--- config.mk ---
export PLATFORM = asap7
export DESIGN_NAME = if_stage_flat
export DESIGN_NICKNAME = d
export VERILOG_FILES = /design/src/rtl/if_stage_if.sv /design/src/rtl/if_stage.sv /design/src/flat_wrapper.sv
export SDC_FILE = /design/constraint.sdc
export NUM_CORES = 1
export LEC_CHECK = 0
export BUFFER_PORTS_ARGS = -buffer_cell BUFx4_ASAP7_75t_R
export CAP_MARGIN = 20
export CORE_ASPECT_RATIO = 0.7
export CORE_MARGIN = 2
export CORE_UTILIZATION = 55
export CORNER = TC
export CTS_CLUSTER_SIZE = 25
export DETAILED_ROUTE_END_ITERATION = 8
export PLACE_DENSITY = 0.88
export SETUP_SLACK_MARGIN = 5.0
export SYNTH_ARGS = -nofsm -noshare
export SYNTH_HDL_FRONTEND = slang
export SYNTH_SLANG_ARGS = --single-unit
--- constraint.sdc ---
# times in ps, capacitances in fF
create_clock -name clk -period 470 [get_ports clk]
set_input_delay 94 -clock clk [delete_from_list [all_inputs] [get_ports clk]]
set_output_delay 94 -clock clk [all_outputs]
set_load 1 [all_outputs]
--- src/rtl/if_stage_if.sv ---
// Instruction-memory bus between the fetch stage (master) and instruction memory (slave).
// One request is accepted when imem_req and imem_ready are both high; the response follows later.
interface if_stage_if #(
  parameter int XLEN = 32
);
  logic            imem_req;
  logic [XLEN-1:0] imem_addr;
  logic            imem_ready;
  logic            imem_rvalid;
  logic [31:0]     imem_rdata;

  modport master (
    output imem_req,
    output imem_addr,
    input  imem_ready,
    input  imem_rvalid,
    input  imem_rdata
  );

  modport slave (
    input  imem_req,
    input  imem_addr,
    output imem_ready,
    output imem_rvalid,
    output imem_rdata
  );
endinterface

--- src/rtl/if_stage.sv ---
// Instruction-fetch stage with integrated IF/ID register: one outstanding fetch at a time,
// a one-entry skid buffer for responses arriving during an ID stall, and EX redirect handling.
module if_stage #(
  parameter int              XLEN     = 32,
  parameter logic [XLEN-1:0] RESET_PC = {XLEN{1'b0}},
  parameter logic [31:0]     NOP      = 32'h0000_0013
) (
  input  logic            clk,
  input  logic            rst,
  input  logic            pcwrite,
  input  logic            ifidwrite,
  input  logic            branch_taken_ex,
  input  logic [XLEN-1:0] branch_target_ex,
  if_stage_if.master      imem,
  output logic [XLEN-1:0] pc_id,
  output logic [31:0]     instr_id,
  output logic            valid_id
);

  typedef enum logic [1:0] {
    S_IDLE  = 2'd0,
    S_FETCH = 2'd1,
    S_WAIT  = 2'd2,
    S_HOLD  = 2'd3
  } state_t;

  localparam logic [XLEN-1:0] PC_STEP = XLEN'(32'd4);

  state_t          state;
  state_t          state_nxt;
  logic [XLEN-1:0] pc;
  logic [XLEN-1:0] pc_nxt;
  logic [XLEN-1:0] fetch_pc;
  logic [XLEN-1:0] fetch_pc_nxt;
  logic            drop;
  logic            drop_nxt;
  logic [XLEN-1:0] buf_pc;
  logic [XLEN-1:0] buf_pc_nxt;
  logic [31:0]     buf_instr;
  logic [31:0]     buf_instr_nxt;
  logic [XLEN-1:0] pc_id_nxt;
  logic [31:0]     instr_id_nxt;
  logic            valid_id_nxt;
  logic            req;
  logic            accept;

  // A redirect suppresses the request in the same cycle so the stale PC is never accepted.
  assign req            = (state == S_FETCH) & pcwrite & ~branch_taken_ex;
  assign accept         = req & imem.imem_ready;
  assign imem.imem_req  = req;
  assign imem.imem_addr = pc;

  // Next-state, PC, skid-buffer and IF/ID update logic.
  always_comb begin
    state_nxt     = state;
    pc_nxt        = pc;
    fetch_pc_nxt  = fetch_pc;
    drop_nxt      = drop;
    buf_pc_nxt    = buf_pc;
    buf_instr_nxt = buf_instr;
    pc_id_nxt     = pc_id;
    instr_id_nxt  = instr_id;
    valid_id_nxt  = valid_id;

    // With ID advancing and nothing new to hand over, IF/ID takes a bubble.
    if (ifidwrite) begin
      valid_id_nxt = 1'b0;
      instr_id_nxt = NOP;
    end else begin
      valid_id_nxt = valid_id;
      instr_id_nxt = instr_id;
    end

    if (branch_taken_ex) begin
      pc_nxt       = branch_target_ex;
      valid_id_nxt = 1'b0;
      instr_id_nxt = NOP;
      // The skid buffer is abandoned simply by leaving HOLD; its contents are never read again.
      if ((state == S_WAIT) && !imem.imem_rvalid) begin
        drop_nxt  = 1'b1;
        state_nxt = S_WAIT;
      end else begin
        drop_nxt  = 1'b0;
        state_nxt = S_FETCH;
      end
    end else begin
      case (state)
        S_IDLE: begin
          state_nxt = S_FETCH;
        end
        S_FETCH: begin
          if (accept) begin
            fetch_pc_nxt = pc;
            pc_nxt       = pc + PC_STEP;
            state_nxt    = S_WAIT;
          end else begin
            state_nxt = S_FETCH;
          end
        end
        S_WAIT: begin
          if (imem.imem_rvalid) begin
            if (drop) begin
              drop_nxt  = 1'b0;
              state_nxt = S_FETCH;
            end else if (ifidwrite) begin
              pc_id_nxt    = fetch_pc;
              instr_id_nxt = imem.imem_rdata;
              valid_id_nxt = 1'b1;
              state_nxt    = S_FETCH;
            end else begin
              buf_pc_nxt    = fetch_pc;
              buf_instr_nxt = imem.imem_rdata;
              state_nxt     = S_HOLD;
            end
          end else begin
            state_nxt = S_WAIT;
          end
        end
        S_HOLD: begin
          if (ifidwrite) begin
            pc_id_nxt    = buf_pc;
            instr_id_nxt = buf_instr;
            valid_id_nxt = 1'b1;
            state_nxt    = S_FETCH;
          end else begin
            state_nxt = S_HOLD;
          end
        end
        default: begin
          drop_nxt  = 1'b0;
          state_nxt = S_IDLE;
        end
      endcase
    end
  end

  // State, PC and IF/ID registers; reset abandons any in-flight request.
  always_ff @(posedge clk or negedge rst) begin
    if (!rst) begin
      state     <= S_IDLE;
      pc        <= RESET_PC;
      fetch_pc  <= RESET_PC;
      drop      <= 1'b0;
      buf_pc    <= {XLEN{1'b0}};
      buf_instr <= 32'h0000_0000;
      pc_id     <= {XLEN{1'b0}};
      instr_id  <= NOP;
      valid_id  <= 1'b0;
    end else begin
      state     <= state_nxt;
      pc        <= pc_nxt;
      fetch_pc  <= fetch_pc_nxt;
      drop      <= drop_nxt;
      buf_pc    <= buf_pc_nxt;
      buf_instr <= buf_instr_nxt;
      pc_id     <= pc_id_nxt;
      instr_id  <= instr_id_nxt;
      valid_id  <= valid_id_nxt;
    end
  end

endmodule
--- src/flat_wrapper.sv ---
// flat-port wrapper written by rule: the top's interface ports become plain ports
module if_stage_flat 
#(
  parameter int              XLEN     = 32,
  parameter logic [XLEN-1:0] RESET_PC = {XLEN{1'b0}},
  parameter logic [31:0]     NOP      = 32'h0000_0013
)
  (clk, rst, pcwrite, ifidwrite, branch_taken_ex, branch_target_ex, pc_id, instr_id, valid_id, imem_imem_req, imem_imem_addr, imem_imem_ready, imem_imem_rvalid, imem_imem_rdata);
  if_stage_if #(.XLEN(XLEN)) imem_i ();
  input  logic clk;
  input  logic rst;
  input  logic pcwrite;
  input  logic ifidwrite;
  input  logic branch_taken_ex;
  input  logic [XLEN-1:0] branch_target_ex;
  output logic [XLEN-1:0] pc_id;
  output logic [31:0] instr_id;
  output logic valid_id;
  output wire logic [$bits(imem_i.imem_req)-1:0] imem_imem_req;
  output wire logic [$bits(imem_i.imem_addr)-1:0] imem_imem_addr;
  input wire logic [$bits(imem_i.imem_ready)-1:0] imem_imem_ready;
  input wire logic [$bits(imem_i.imem_rvalid)-1:0] imem_imem_rvalid;
  input wire logic [$bits(imem_i.imem_rdata)-1:0] imem_imem_rdata;
  assign imem_imem_req = imem_i.imem_req;
  assign imem_imem_addr = imem_i.imem_addr;
  assign imem_i.imem_ready = imem_imem_ready;
  assign imem_i.imem_rvalid = imem_imem_rvalid;
  assign imem_i.imem_rdata = imem_imem_rdata;
  if_stage #(.XLEN(XLEN), .RESET_PC(RESET_PC), .NOP(NOP)) u_core (.clk(clk), .rst(rst), .pcwrite(pcwrite), .ifidwrite(ifidwrite), .branch_taken_ex(branch_taken_ex), .branch_target_ex(branch_target_ex), .imem(imem_i), .pc_id(pc_id), .instr_id(instr_id), .valid_id(valid_id));
endmodule
# [After elaboration in Yosys (flattened, before gate mapping)]
# Cells that the tools add are included.
[op_classes] bitwise_logic=6 reduce_logical=13 add_sub_neg=1 n_mux=32 eq_ne=7
[ops] op="$mux 32" n=13
[ops] op="$pmux 32 s2" n=2
[ops] op="$add 32x3->32 const B" n=1
[ops] op="$mux 2" n=6
[ops] op="$reduce_bool 2->1" n=5
[ops] op="$mux 1" n=9
[ops] op="$ne 2x2->1 const B" n=4
[ops] op="$pmux 2 s4" n=1
[ops] op="$reduce_and 6->1" n=1
[ops] op="$reduce_and 5->1" n=1
[ops] op="$eq 2x2->1 const B" n=2
[ops] op="$reduce_and 2->1" n=2
[ops] op="$and 1x1->1" n=3
[ops] op="$not 1->1" n=3
[ops] op="$reduce_and 3->1" n=1
[ops] op="$eq 2x1->1 const B" n=1
[ops] op="$logic_not 2->1" n=1
[ops] op="$pmux 1 s2" n=1
[ops] op="$logic_and 1x1->1" n=1
[ops] op="$logic_not 1->1" n=1
[word_totals] regBits=196 input_bits=71

# [Logic depth before layout (Yosys ltp)]
# Gate-level depths: netlist of run 1.
[logic_depth] ltp_word=7 depth_mapped=7

# [Worst setup path after synthesis of run 1]
# Ideal clock, no wire load.
[synth_path] kind="flip-flop to flip-flop" start="register u_core.pc[2] (netlist: u_core.imem.imem_addr[2])" end="register u_core.pc[25] (netlist: u_core.imem.imem_addr[25])" arrival_time_ps=311.7 path_slack_ps=149.7 path_stages_with_launch=8 path_buffers=2 period_less_slack_ps=320.3 t_required_ps=461.4 path_cell_list="DFFASRHQNx1 OR5x1 BUFx3 OR4x1 BUFx6f OR4x1 AO21x1 AO221x2"
[synth_via] elab_chain_len=4
[synth_rtl] element="start, declared" line="if_stage.sv:31" source="logic [XLEN-1:0] pc;"
[synth_rtl] element="start signal, assigned" line="if_stage.sv:151" source="pc <= pc_nxt;"
[synth_rtl] element="$add 32x3->32" line="if_stage.sv:94" source="pc_nxt = pc + PC_STEP;"
[synth_rtl] element="$mux 32" line="if_stage.sv:92" source="if (accept) begin"
[synth_rtl] element="$mux 32" line="if_stage.sv:87" source="case (state)"
[synth_rtl] element="$mux 32" line="if_stage.sv:74" source="if (branch_taken_ex) begin"
# No other way between the ends. The select of a mux whose other input is x is not followed.
# A chain may end at the register's enable or synchronous reset.

# [Worst setup path after layout of run 1]
[layout_path] start="register u_core.state[0]" end="output imem_imem_req"
[layout_via] elab_chain_len=3
[layout_rtl] element="start, declared" line="if_stage.sv:29" source="state_t state;"
[layout_rtl] element="start signal, assigned" line="if_stage.sv:150" source="state <= state_nxt;"
[layout_rtl] element="$eq 2x1->1" line="if_stage.sv:48" source="assign req = (state == S_FETCH) & pcwrite & ~branch_taken_ex;"
[layout_rtl] element="$and 1x1->1 (2 in a row)" line="if_stage.sv:48"
[layout_rtl] element="end, declared" line="flat_wrapper.sv:19" source="output wire logic [$bits(imem_i.imem_req)-1:0] imem_imem_req;"
# No other way between the ends.

==> results.cfg, run 1 <==
[place]
io_buffers = 168
hpwl_um = 2442
place_area_um2 = 166.2
dpl.cell_count = 1376
dp_slack_ps = 81.40
gp_congestion = 0.5743

[logic_synthesis]
synthCells = 974
ys_ff_latch = 196
synthesis.area_um2 = 141.3
synth_area_leaders = DFFASRHQNx1 (53%), AO21x1 (6.3%), AO32x1 (5.8%), INVx1 (4.6%), OA21x2 (4.5%)
ys_seq_area_frac = 0.5258
yosys.area.top_type = DFFASRHQNx1
async_reset_ff_frac = 1.000
synth_top_area_share = 0.5258
yosysMostFrequentCell = DFFASRHQNx1
yosysWarnings = 1
yosysUniqueCellTypes = 28
synth_common_cells = DFFASRHQNx1 (196), INVx1 (148), AO21x1 (101)
ys.flop_type = DFFASRHQNx1
syn_area_per_cell_um2 = 0.1451

[clock_tree]
cts_tree = done
clk_latency_ps = 87
cts_max_path_buffers = 2
cts.sinks = 196
path_clk_slew_ps = 18
cts_setup_buffers = 0
cts_hold_buffers = 0
numCtsBuffers = 17
h-tree-depth = 4
cts_resized = 0
clk_root_buffer_cell = BUFx4

[power]
power.switching_uw = 363.5
p_total_mw = 1.200
intPower_uw = 836.0
pwr-share-clk = 0.328
seqPwrFrac = 0.432
p_comb_frac = 0.239
ir_drop_v = 0.002940
p_per_area_nw_per_um2 = 6985
p_leak_nw = 128.0
swShare = 0.3030

[sta]
fin_worst_hold_slack_ps = 8.989
hold_viol = 0
fin_crit_ps = 371.9
period_share = 0.7913
final_max_slew_viol_count = 0
setup_violations = 0
worstMarginPinSlew_ps = 297.2
setup_tns_ps = 0
fmax_ghz = 2.689
rsz0062_at_grt = no
skew_ps = 5.990
slew_headroom = 0.07139
worst_slack_ps = 98.10

[die]
design.die.area_um2 = 403.2
rows = 49
die_x_um = 23.16
core_um2 = 252.2
top_level_ports = 169
fp.dieH_um = 17.41
start_util = 0.5603

[status]
status = completed

[layout]
instances_no_fill = 1408
drive_gt1_frac = 0.2641
diodes = 0
syn2layout_area_growth_pct = 21.53
nNetsFinal = 1368
fin_util = 0.6810
final_area_um2 = 171.7

[flow_run]
maxCapViolCount = 0

[critical_path]
r2r_cells = 5
r2r_setup_slack_ps = 100
cp.required_ps = 376
cp_max_fo = 7
startpoint_type = flip-flop
setup.worst_path.end_class = output pin
regToRegStartpoint = u_core.state[1]$_DFF_PN0_
path_class = reg -> out
worst_r2r_endpoint = u_core.instr_id[30]$_DFF_PN0_
crit_arrival_ps = 278

[global_routing]
track_usage = 0.1031
grt_first_pass_wirelength_um = 5335
grt_pass1_vias = 9562
grt_max_degree = 92
gr-total-overflow = 0

[routing]
antenna_left = 0
drt_iter0_markers = 399
wire_per_inst_um = 2.464
dr.pass1.iters = 4
drc = 0
totalWireLength_um = 3469
num_vias = 10891
viasPerCell = 7.735

[hold_path]
hp-class = in -> async
==> critical path, cell delays in order (launching register included) <==
cell	delay, ps
DFFASRHQNx1	87
INVx1	33
AND4x1	42
BUFx4	29
==> per-layer routing <==
layer  track usage  up-vias  wire length [µm]
M1               -     3792                 -
M2          0.2514     5865              1170
M3          0.1904     1086              1588
M4         0.03796      148               567
M5         0.02886        0               141
M6               0        0                 0
M7               0        -                 0
==> registers in the layout, indices dropped and copies added (netlist names) <==
signal	count
u_core.buf_instr	32
u_core.pc_id	32
u_core.instr_id	32
u_core.drop	1
u_core.valid_id	1
u_core.fetch_pc	32
u_core.imem.imem_addr	32
u_core.state	2
u_core.buf_pc	32
==> how the worst max path moves through the flow <==
stage	end	cells past startpoint	from
after floorplan	u_core.imem.imem_addr[25]$_DFFE_PN0P_	7	u_core.imem.imem_addr[2]$_DFFE_PN0P_
after detailed placement	u_core.imem.imem_addr[11]$_DFFE_PN0P_	6	branch_taken_ex
final	imem_imem_req	3	u_core.state[0]$_DFF_PN0_
after global placement	u_core.imem.imem_addr[22]$_DFFE_PN0P_	6	branch_taken_ex
after CTS	imem_imem_req	3	u_core.state[0]$_DFF_PN0_
after global routing	u_core.instr_id[30]$_DFF_PN0_	5	u_core.state[1]$_DFF_PN0_
==> cell type report <==
cell class | count | area [µm²]
fill | 1279 | 80.45
sequential | 196 | 74.30
multi-input combinational | 553 | 54.84
timing repair buffer | 185 | 19.11
tie | 196 | 8.573
inverter | 148 | 6.474
clock buffer | 25 | 4.651
tap | 98 | 2.858
clock inverter | 7 | 0.9331
==> logic make-up after synthesis <==
kind of cell,after synthesis,synth area share
other,1,0.0003095
AOI/OAI and AO/OA,303,0.2275
xor gates and xnor gates,1,0.001135
DFF,196,0.5258
and+or+nand+nor,249,0.1594
buffers and inverters,224,0.08584
==> cell usage in the layout, fill, tap and decap left out, drive strengths merged, types with 5 or more instances in the layout <==
cell	instances
AO21	101
NAND2	59
OR2	9
AO32	70
OR3	18
TIEHI	196
AO221	16
AOI21	45
AND2	49
NOR2	18
AND3	67
BUF	210
AND4	5
INV	154
OA21	62
OR5	7
DFFASRHQN	196
OR4	13
==> power groups by stage <==
stage          logic, mW  clock network [mW]  registers (mW)
2_1_floorplan      0.172                   0           0.516
3_3_place_gp       0.285                   0           0.526
3_5_place_dp       0.288                   0           0.527
4_1_cts            0.289               0.395           0.518
5_1_grt            0.302               0.408           0.521
6_report           0.287               0.394           0.519
No activity file was read; power rests on OpenSTA's default activity.
==> inputs of run 2 (changes only) <==
==> constraint.sdc (replaced) <==
# times in ps, capacitances in fF
create_clock -name clk -period 350 [get_ports clk]
set_input_delay 70 -clock clk [delete_from_list [all_inputs] [get_ports clk]]
set_output_delay 70 -clock clk [all_outputs]
set_load 1 [all_outputs]
==> run 2 against run 1 <==
- routed wire length decreased by 0.49%
- sequential share of layout area decreased by 0.21 points
- power increased by 32%
- setup slack got worse by 76 ps
- final cell count increased by 0.85%
- hold slack got worse by 3.0 ps
- critical path depth unchanged
- die area unchanged
- critical endpoint unchanged
==> results.cfg, run 2 (synthesis gave the netlist of run 1 again) <==
[routing]
dr.pass1.iters = 4
drc = 0
dr_wl_m4_um = 566
antenna_left = 0
viasPerCell = 7.695
wire_per_inst_um = 2.431
num_vias = 10927
drt-m2-wl_um = 1134
wl_m3_um = 1631
drt_iter0_markers = 440
totalWireLength_um = 3452

[clock_tree]
cts_max_path_buffers = 2
numCtsBuffers = 17
cts_resized = 0
clk_latency_ps = 87
path_clk_slew_ps = 19
cts_tree = done
cts.sinks = 196
clk_root_buffer_cell = BUFx4
h-tree-depth = 4

[place]
gp_congestion = 0.5755
hpwl_um = 2472
io_buffers = 168
dp_slack_ps = 40.02

[sta]
final_max_slew_viol_count = 0
setup_tns_ps = 0
fin_worst_hold_slack_ps = 5.963
period_share = 0.9359
worstMarginPinSlew_ps = 133.3
rsz0062_at_grt = no
slew_headroom = 0.5835
fmax_ghz = 3.053
fin_crit_ps = 327.6
setup_violations = 0
worst_slack_ps = 22.44
hold_viol = 0
skew_ps = 6.212

[critical_path]
startpoint_type = flip-flop
cp_max_fo = 5
path_class = reg -> out
crit_arrival_ps = 258
r2r_cells = 6
cp.required_ps = 280
regToRegStartpoint = u_core.imem.imem_addr[5]$_DFFE_PN0P_
setup.worst_path.end_class = output pin
r2r_setup_slack_ps = 29
worst_r2r_endpoint = u_core.imem.imem_addr[31]$_DFFE_PN0P_

[layout]
syn2layout_area_growth_pct = 22.13
layout_common_cells = DFFASRHQNx1 (196), TIEHIx1 (196), BUFx4 (168), INVx1 (148), AO21x1 (101)
nNetsFinal = 1381
diodes = 0
drive_gt1_frac = 0.2708

[flow_run]
maxCapViolCount = 0

[global_routing]
grt_first_pass_wirelength_um = 5274
gr-total-overflow = 0
grt_pass1_vias = 9533
track_usage = 0.1010
grt_max_degree = 92

[die]
top_level_ports = 169
start_util = 0.5603
rows = 49
fp.dieH_um = 17.41
core_um2 = 252.2
die_x_um = 23.16
design.die.area_um2 = 403.2

[power]
ir_drop_v = 0.003424
p_per_area_nw_per_um2 = 9144
p_leak_nw = 129.2

[hold_path]
hp-class = in -> async

[status]
status = completed
[run 2: changes by cell type in the layout (fill, tap and decap cells not counted)]
cell / before / now
BUFx3: 9 / 22
BUFx24: 0 / 1
CKINVDCx5p33: 0 / 1
BUFx10: 19 / 18
BUFx6f: 8 / 4
BUFx8: 3 / 1
INVx3: 1 / 0
INVx6: 1 / 2
BUFx2: 2 / 6
INVx5: 3 / 4
CKINVDCx6p67: 1 / 0
[run 2: layout make-up]
type / instances / area, µm²
Sequential cell: 196 / 74.30
Clock buffer: 23 / 4.039
Tap cell: 98 / 2.858
Multi-Input combinational cell: 553 / 54.84
Clock inverter: 8 / 1.050
Inverter: 148 / 6.474
Tie cell: 196 / 8.573
Fill cell: 1246 / 79.61
Timing Repair Buffer: 198 / 20.46
[run 2: worst max path at each step]
stage | cells after the start | to | slack, ps | from
after detailed placement | 6 | u_core.imem.imem_addr[31]$_DFFE_PN0P_ | 40 | u_core.imem.imem_addr[5]$_DFFE_PN0P_
after floorplan | 7 | u_core.imem.imem_addr[25]$_DFFE_PN0P_ | 30 | u_core.imem.imem_addr[2]$_DFFE_PN0P_
after global routing | 3 | imem_imem_req | 12 | u_core.state[0]$_DFF_PN0_
final | 3 | imem_imem_req | 22 | u_core.state[0]$_DFF_PN0_
after CTS | 3 | imem_imem_req | 8 | u_core.state[0]$_DFF_PN0_
after global placement | 6 | u_core.imem.imem_addr[31]$_DFFE_PN0P_ | 43 | u_core.imem.imem_addr[5]$_DFFE_PN0P_
[run 2: per-stage QoR]
step | utilization | total power [mW] | instance area (µm²) | std cells
5_1_grt | 0.6843 | 1.622 | 172.6 | 1420
3_3_place_gp | 0.6629 | 1.089 | 167.2 | 1385
6_report | 0.6843 | 1.578 | 172.6 | 1420
3_5_place_dp | 0.6629 | 1.096 | 167.2 | 1385
2_1_floorplan | - | 0.9246 | 149.8 | 1169
4_1_cts | 0.6834 | 1.581 | 172.3 | 1417
[run 2: where the power goes]
| part | total [mW] | internal [mW] | switching [mW] | leakage [nW] |
|---|---|---|---|---|
| Sequential | 0.690 | 0.632 | 0.0586 | 34.1 |
| Combinational | 0.393 | 0.213 | 0.180 | 88.2 |
| Clock | 0.495 | 0.247 | 0.248 | 6.91 |
| Total | 1.58 | 1.09 | 0.487 | 129 |
[run 2: what timing repair did]
item / in CTS / in global routing
endpoints found under the hold margin: 24 / 1
setup buffers: 0 / 2
hold buffers: 1 / 1
endpoints found under the setup margin: 0 / 1
[run 2: critical path: stages, from the launching register on]
cell	delay (ps)
DFFASRHQNx1	74
INVx1	27
AND4x1	41
BUFx4	29
[run 2: per-layer routing]
layer,vias to the layer above,track usage
M7,-,0
M3,1011,0.1904
M1,3817,-
M2,5952,0.2402
M6,0,0
M4,143,0.04257
M5,4,0.02417
==> inputs of run 3 (changes only) <==
--- a/config.mk
+++ b/config.mk
@@ -14,6 +14,7 @@
 export CTS_CLUSTER_SIZE = 25
 export DETAILED_ROUTE_END_ITERATION = 8
 export PLACE_DENSITY = 0.88
+export RECOVER_POWER = 25
 export SETUP_SLACK_MARGIN = 5.0
 export SYNTH_ARGS = -nofsm -noshare
 export SYNTH_HDL_FRONTEND = slang
==> run 3 against run 2 <==
- design area decreased by 0.15%
- the flow now finishes with violations (max-slew violations)
- power about the same
- flip-flop and latch count unchanged
- global-route usage unchanged
- clock-buffer cell count unchanged
- hold slack improved by 3.6 ps
- first-iteration DRC count decreased by 1.8%
- final cell count unchanged
- routed wire length about the same
- non-clock buffer count unchanged
- sequential share of layout area increased by 0.065 points
==> results.cfg, run 3 (synthesis gave the netlist of run 1 again) <==
[status]
status = finished, violations left
violations = max-slew violations

[die]
start_util = 0.5603
die_x_um = 23.16
rows = 49
core_um2 = 252.2
fp.dieH_um = 17.41
design.die.area_um2 = 403.2
top_level_ports = 169

[sta]
fin_crit_ps = 327.6
setup_violations = 0
skew_ps = 6.212
fmax_ghz = 3.053
hold_viol = 0
slew_headroom = -0.06398
period_share = 0.9359
worstMarginPinSlew_ps = 340.5
final_max_slew_viol_count = 77
worst_slack_ps = 22.44
rsz0062_at_grt = no
setup_tns_ps = 0

[clock_tree]
cts_max_path_buffers = 2
clk_latency_ps = 87
clk_root_buffer_cell = BUFx4
h-tree-depth = 4
path_clk_slew_ps = 17
cts_tree = done
cts.sinks = 196
numCtsBuffers = 17
cts_resized = 0

[layout]
final_area_um2 = 172.3
diodes = 0
nNetsFinal = 1381
drive_gt1_frac = 0.2708
layout_common_cells = DFFASRHQNx1 (196), TIEHIx1 (196), BUFx4 (168), INVx1 (148), AO21x1 (101)
syn2layout_area_growth_pct = 21.95

[flow_run]
maxCapViolCount = 0

[critical_path]
cp.required_ps = 280
cp_num_buf_inv = 2
cp_cell_sequence = INVx1, AND4x1, BUFx4
setup.worst_path.end_class = output pin
path_class = reg -> out
cpPeakStageDelay_ps = 74
cp_slowest_cell = DFFASRHQNx1
cp_max_fo = 5
worst_r2r_endpoint = u_core.imem.imem_addr[31]$_DFFE_PN0P_
r2r_cells = 6
startpoint_type = flip-flop
crit_arrival_ps = 258
critical_path.top_delay_family = flip-flops
regToRegStartpoint = u_core.imem.imem_addr[5]$_DFFE_PN0P_
r2r_setup_slack_ps = 30

[power]
pwr-share-clk = 0.313
p_per_area_nw_per_um2 = 9154
ir_drop_v = 0.003426
p_leak_nw = 128.7
p_comb_frac = 0.248
power.switching_uw = 486.4
swShare = 0.3083
intPower_mw = 1.091
seqPwrFrac = 0.438

[place]
io_buffers = 168
hpwl_um = 2472
place_area_um2 = 167.2
gp_congestion = 0.5755
dp_slack_ps = 40.02

[hold_path]
min_delay_worst_endpoint = u_core.drop$_DFFE_PN0P_
min_path_cells = 2
hold_start = branch_taken_ex
hp-class = in -> reg

[global_routing]
grt_max_degree = 92
gr-total-overflow = 0
track_usage = 0.1010
grt_pass1_vias = 9533
grt_first_pass_wirelength_um = 5274

[routing]
antenna_left = 0
wire_per_inst_um = 2.429
drc = 0
num_vias = 10907
dr_wl_m4_um = 570
viasPerCell = 7.681
drt_iter0_markers = 432
totalWireLength_um = 3449
dr.pass1.iters = 4
wl_m3_um = 1627
drt-m2-wl_um = 1131
-- run 3: layout make-up --
type | instances | area [µm²]
Tap cell | 98 | 2.858
Clock inverter | 8 | 1.050
Fill cell | 1251 | 79.87
Multi-Input combinational cell | 553 | 54.84
Clock buffer | 23 | 4.039
Tie cell | 196 | 8.573
Timing Repair Buffer | 198 | 20.19
Sequential cell | 196 | 74.30
Inverter | 148 | 6.474
-- run 3: through the flow --
stage	util	hold slack [ps]	power [mW]	instances
global placement	0.6629	56.80	1.089	1385
detailed placement	0.6629	57.50	1.096	1385
floorplan	-	43.33	0.9246	1169
global route	0.6833	4.508	1.622	1420
CTS	0.6834	0.1426	1.581	1417
finish	0.6833	9.581	1.577	1420
-- run 3: worst max path at each step --
stage | depth (start not counted) | slack, ps | to | startpoint
3_5_place_dp | 6 | 40 | u_core.imem.imem_addr[31]$_DFFE_PN0P_ | u_core.imem.imem_addr[5]$_DFFE_PN0P_
5_1_grt | 3 | 12 | imem_imem_req | u_core.state[0]$_DFF_PN0_
2_1_floorplan | 7 | 30 | u_core.imem.imem_addr[25]$_DFFE_PN0P_ | u_core.imem.imem_addr[2]$_DFFE_PN0P_
6_report | 3 | 22 | imem_imem_req | u_core.state[0]$_DFF_PN0_
3_3_place_gp | 6 | 43 | u_core.imem.imem_addr[31]$_DFFE_PN0P_ | u_core.imem.imem_addr[5]$_DFFE_PN0P_
4_1_cts | 3 | 8 | imem_imem_req | u_core.state[0]$_DFF_PN0_
-- run 3: timing repair --
action                     in CTS  in global routing
setup buffers                   0                  2
hold buffers                    1                  1
setup endpoints to repair       0                  1
hold endpoints to repair       24                  1
-- run 3: metal layers --
| layer | GRT usage | share of wire |
|---|---|---|
| M2 | 0.2402 | 0.33 |
| M3 | 0.1904 | 0.47 |
| M4 | 0.04257 | 0.17 |
| M5 | 0.02417 | 0.035 |
| M6 | 0 | 0 |
| M7 | 0 | 0 |
-- run 3: power groups by stage --
| stage | sequential (mW) | clock (mW) | combinational, mW |
|---|---|---|---|
| 2_1_floorplan | 0.694 | 0 | 0.231 |
| 6_report | 0.691 | 0.494 | 0.392 |
| 5_1_grt | 0.696 | 0.514 | 0.412 |
| 4_1_cts | 0.691 | 0.496 | 0.394 |
| 3_5_place_dp | 0.704 | 0 | 0.392 |
| 3_3_place_gp | 0.701 | 0 | 0.388 |
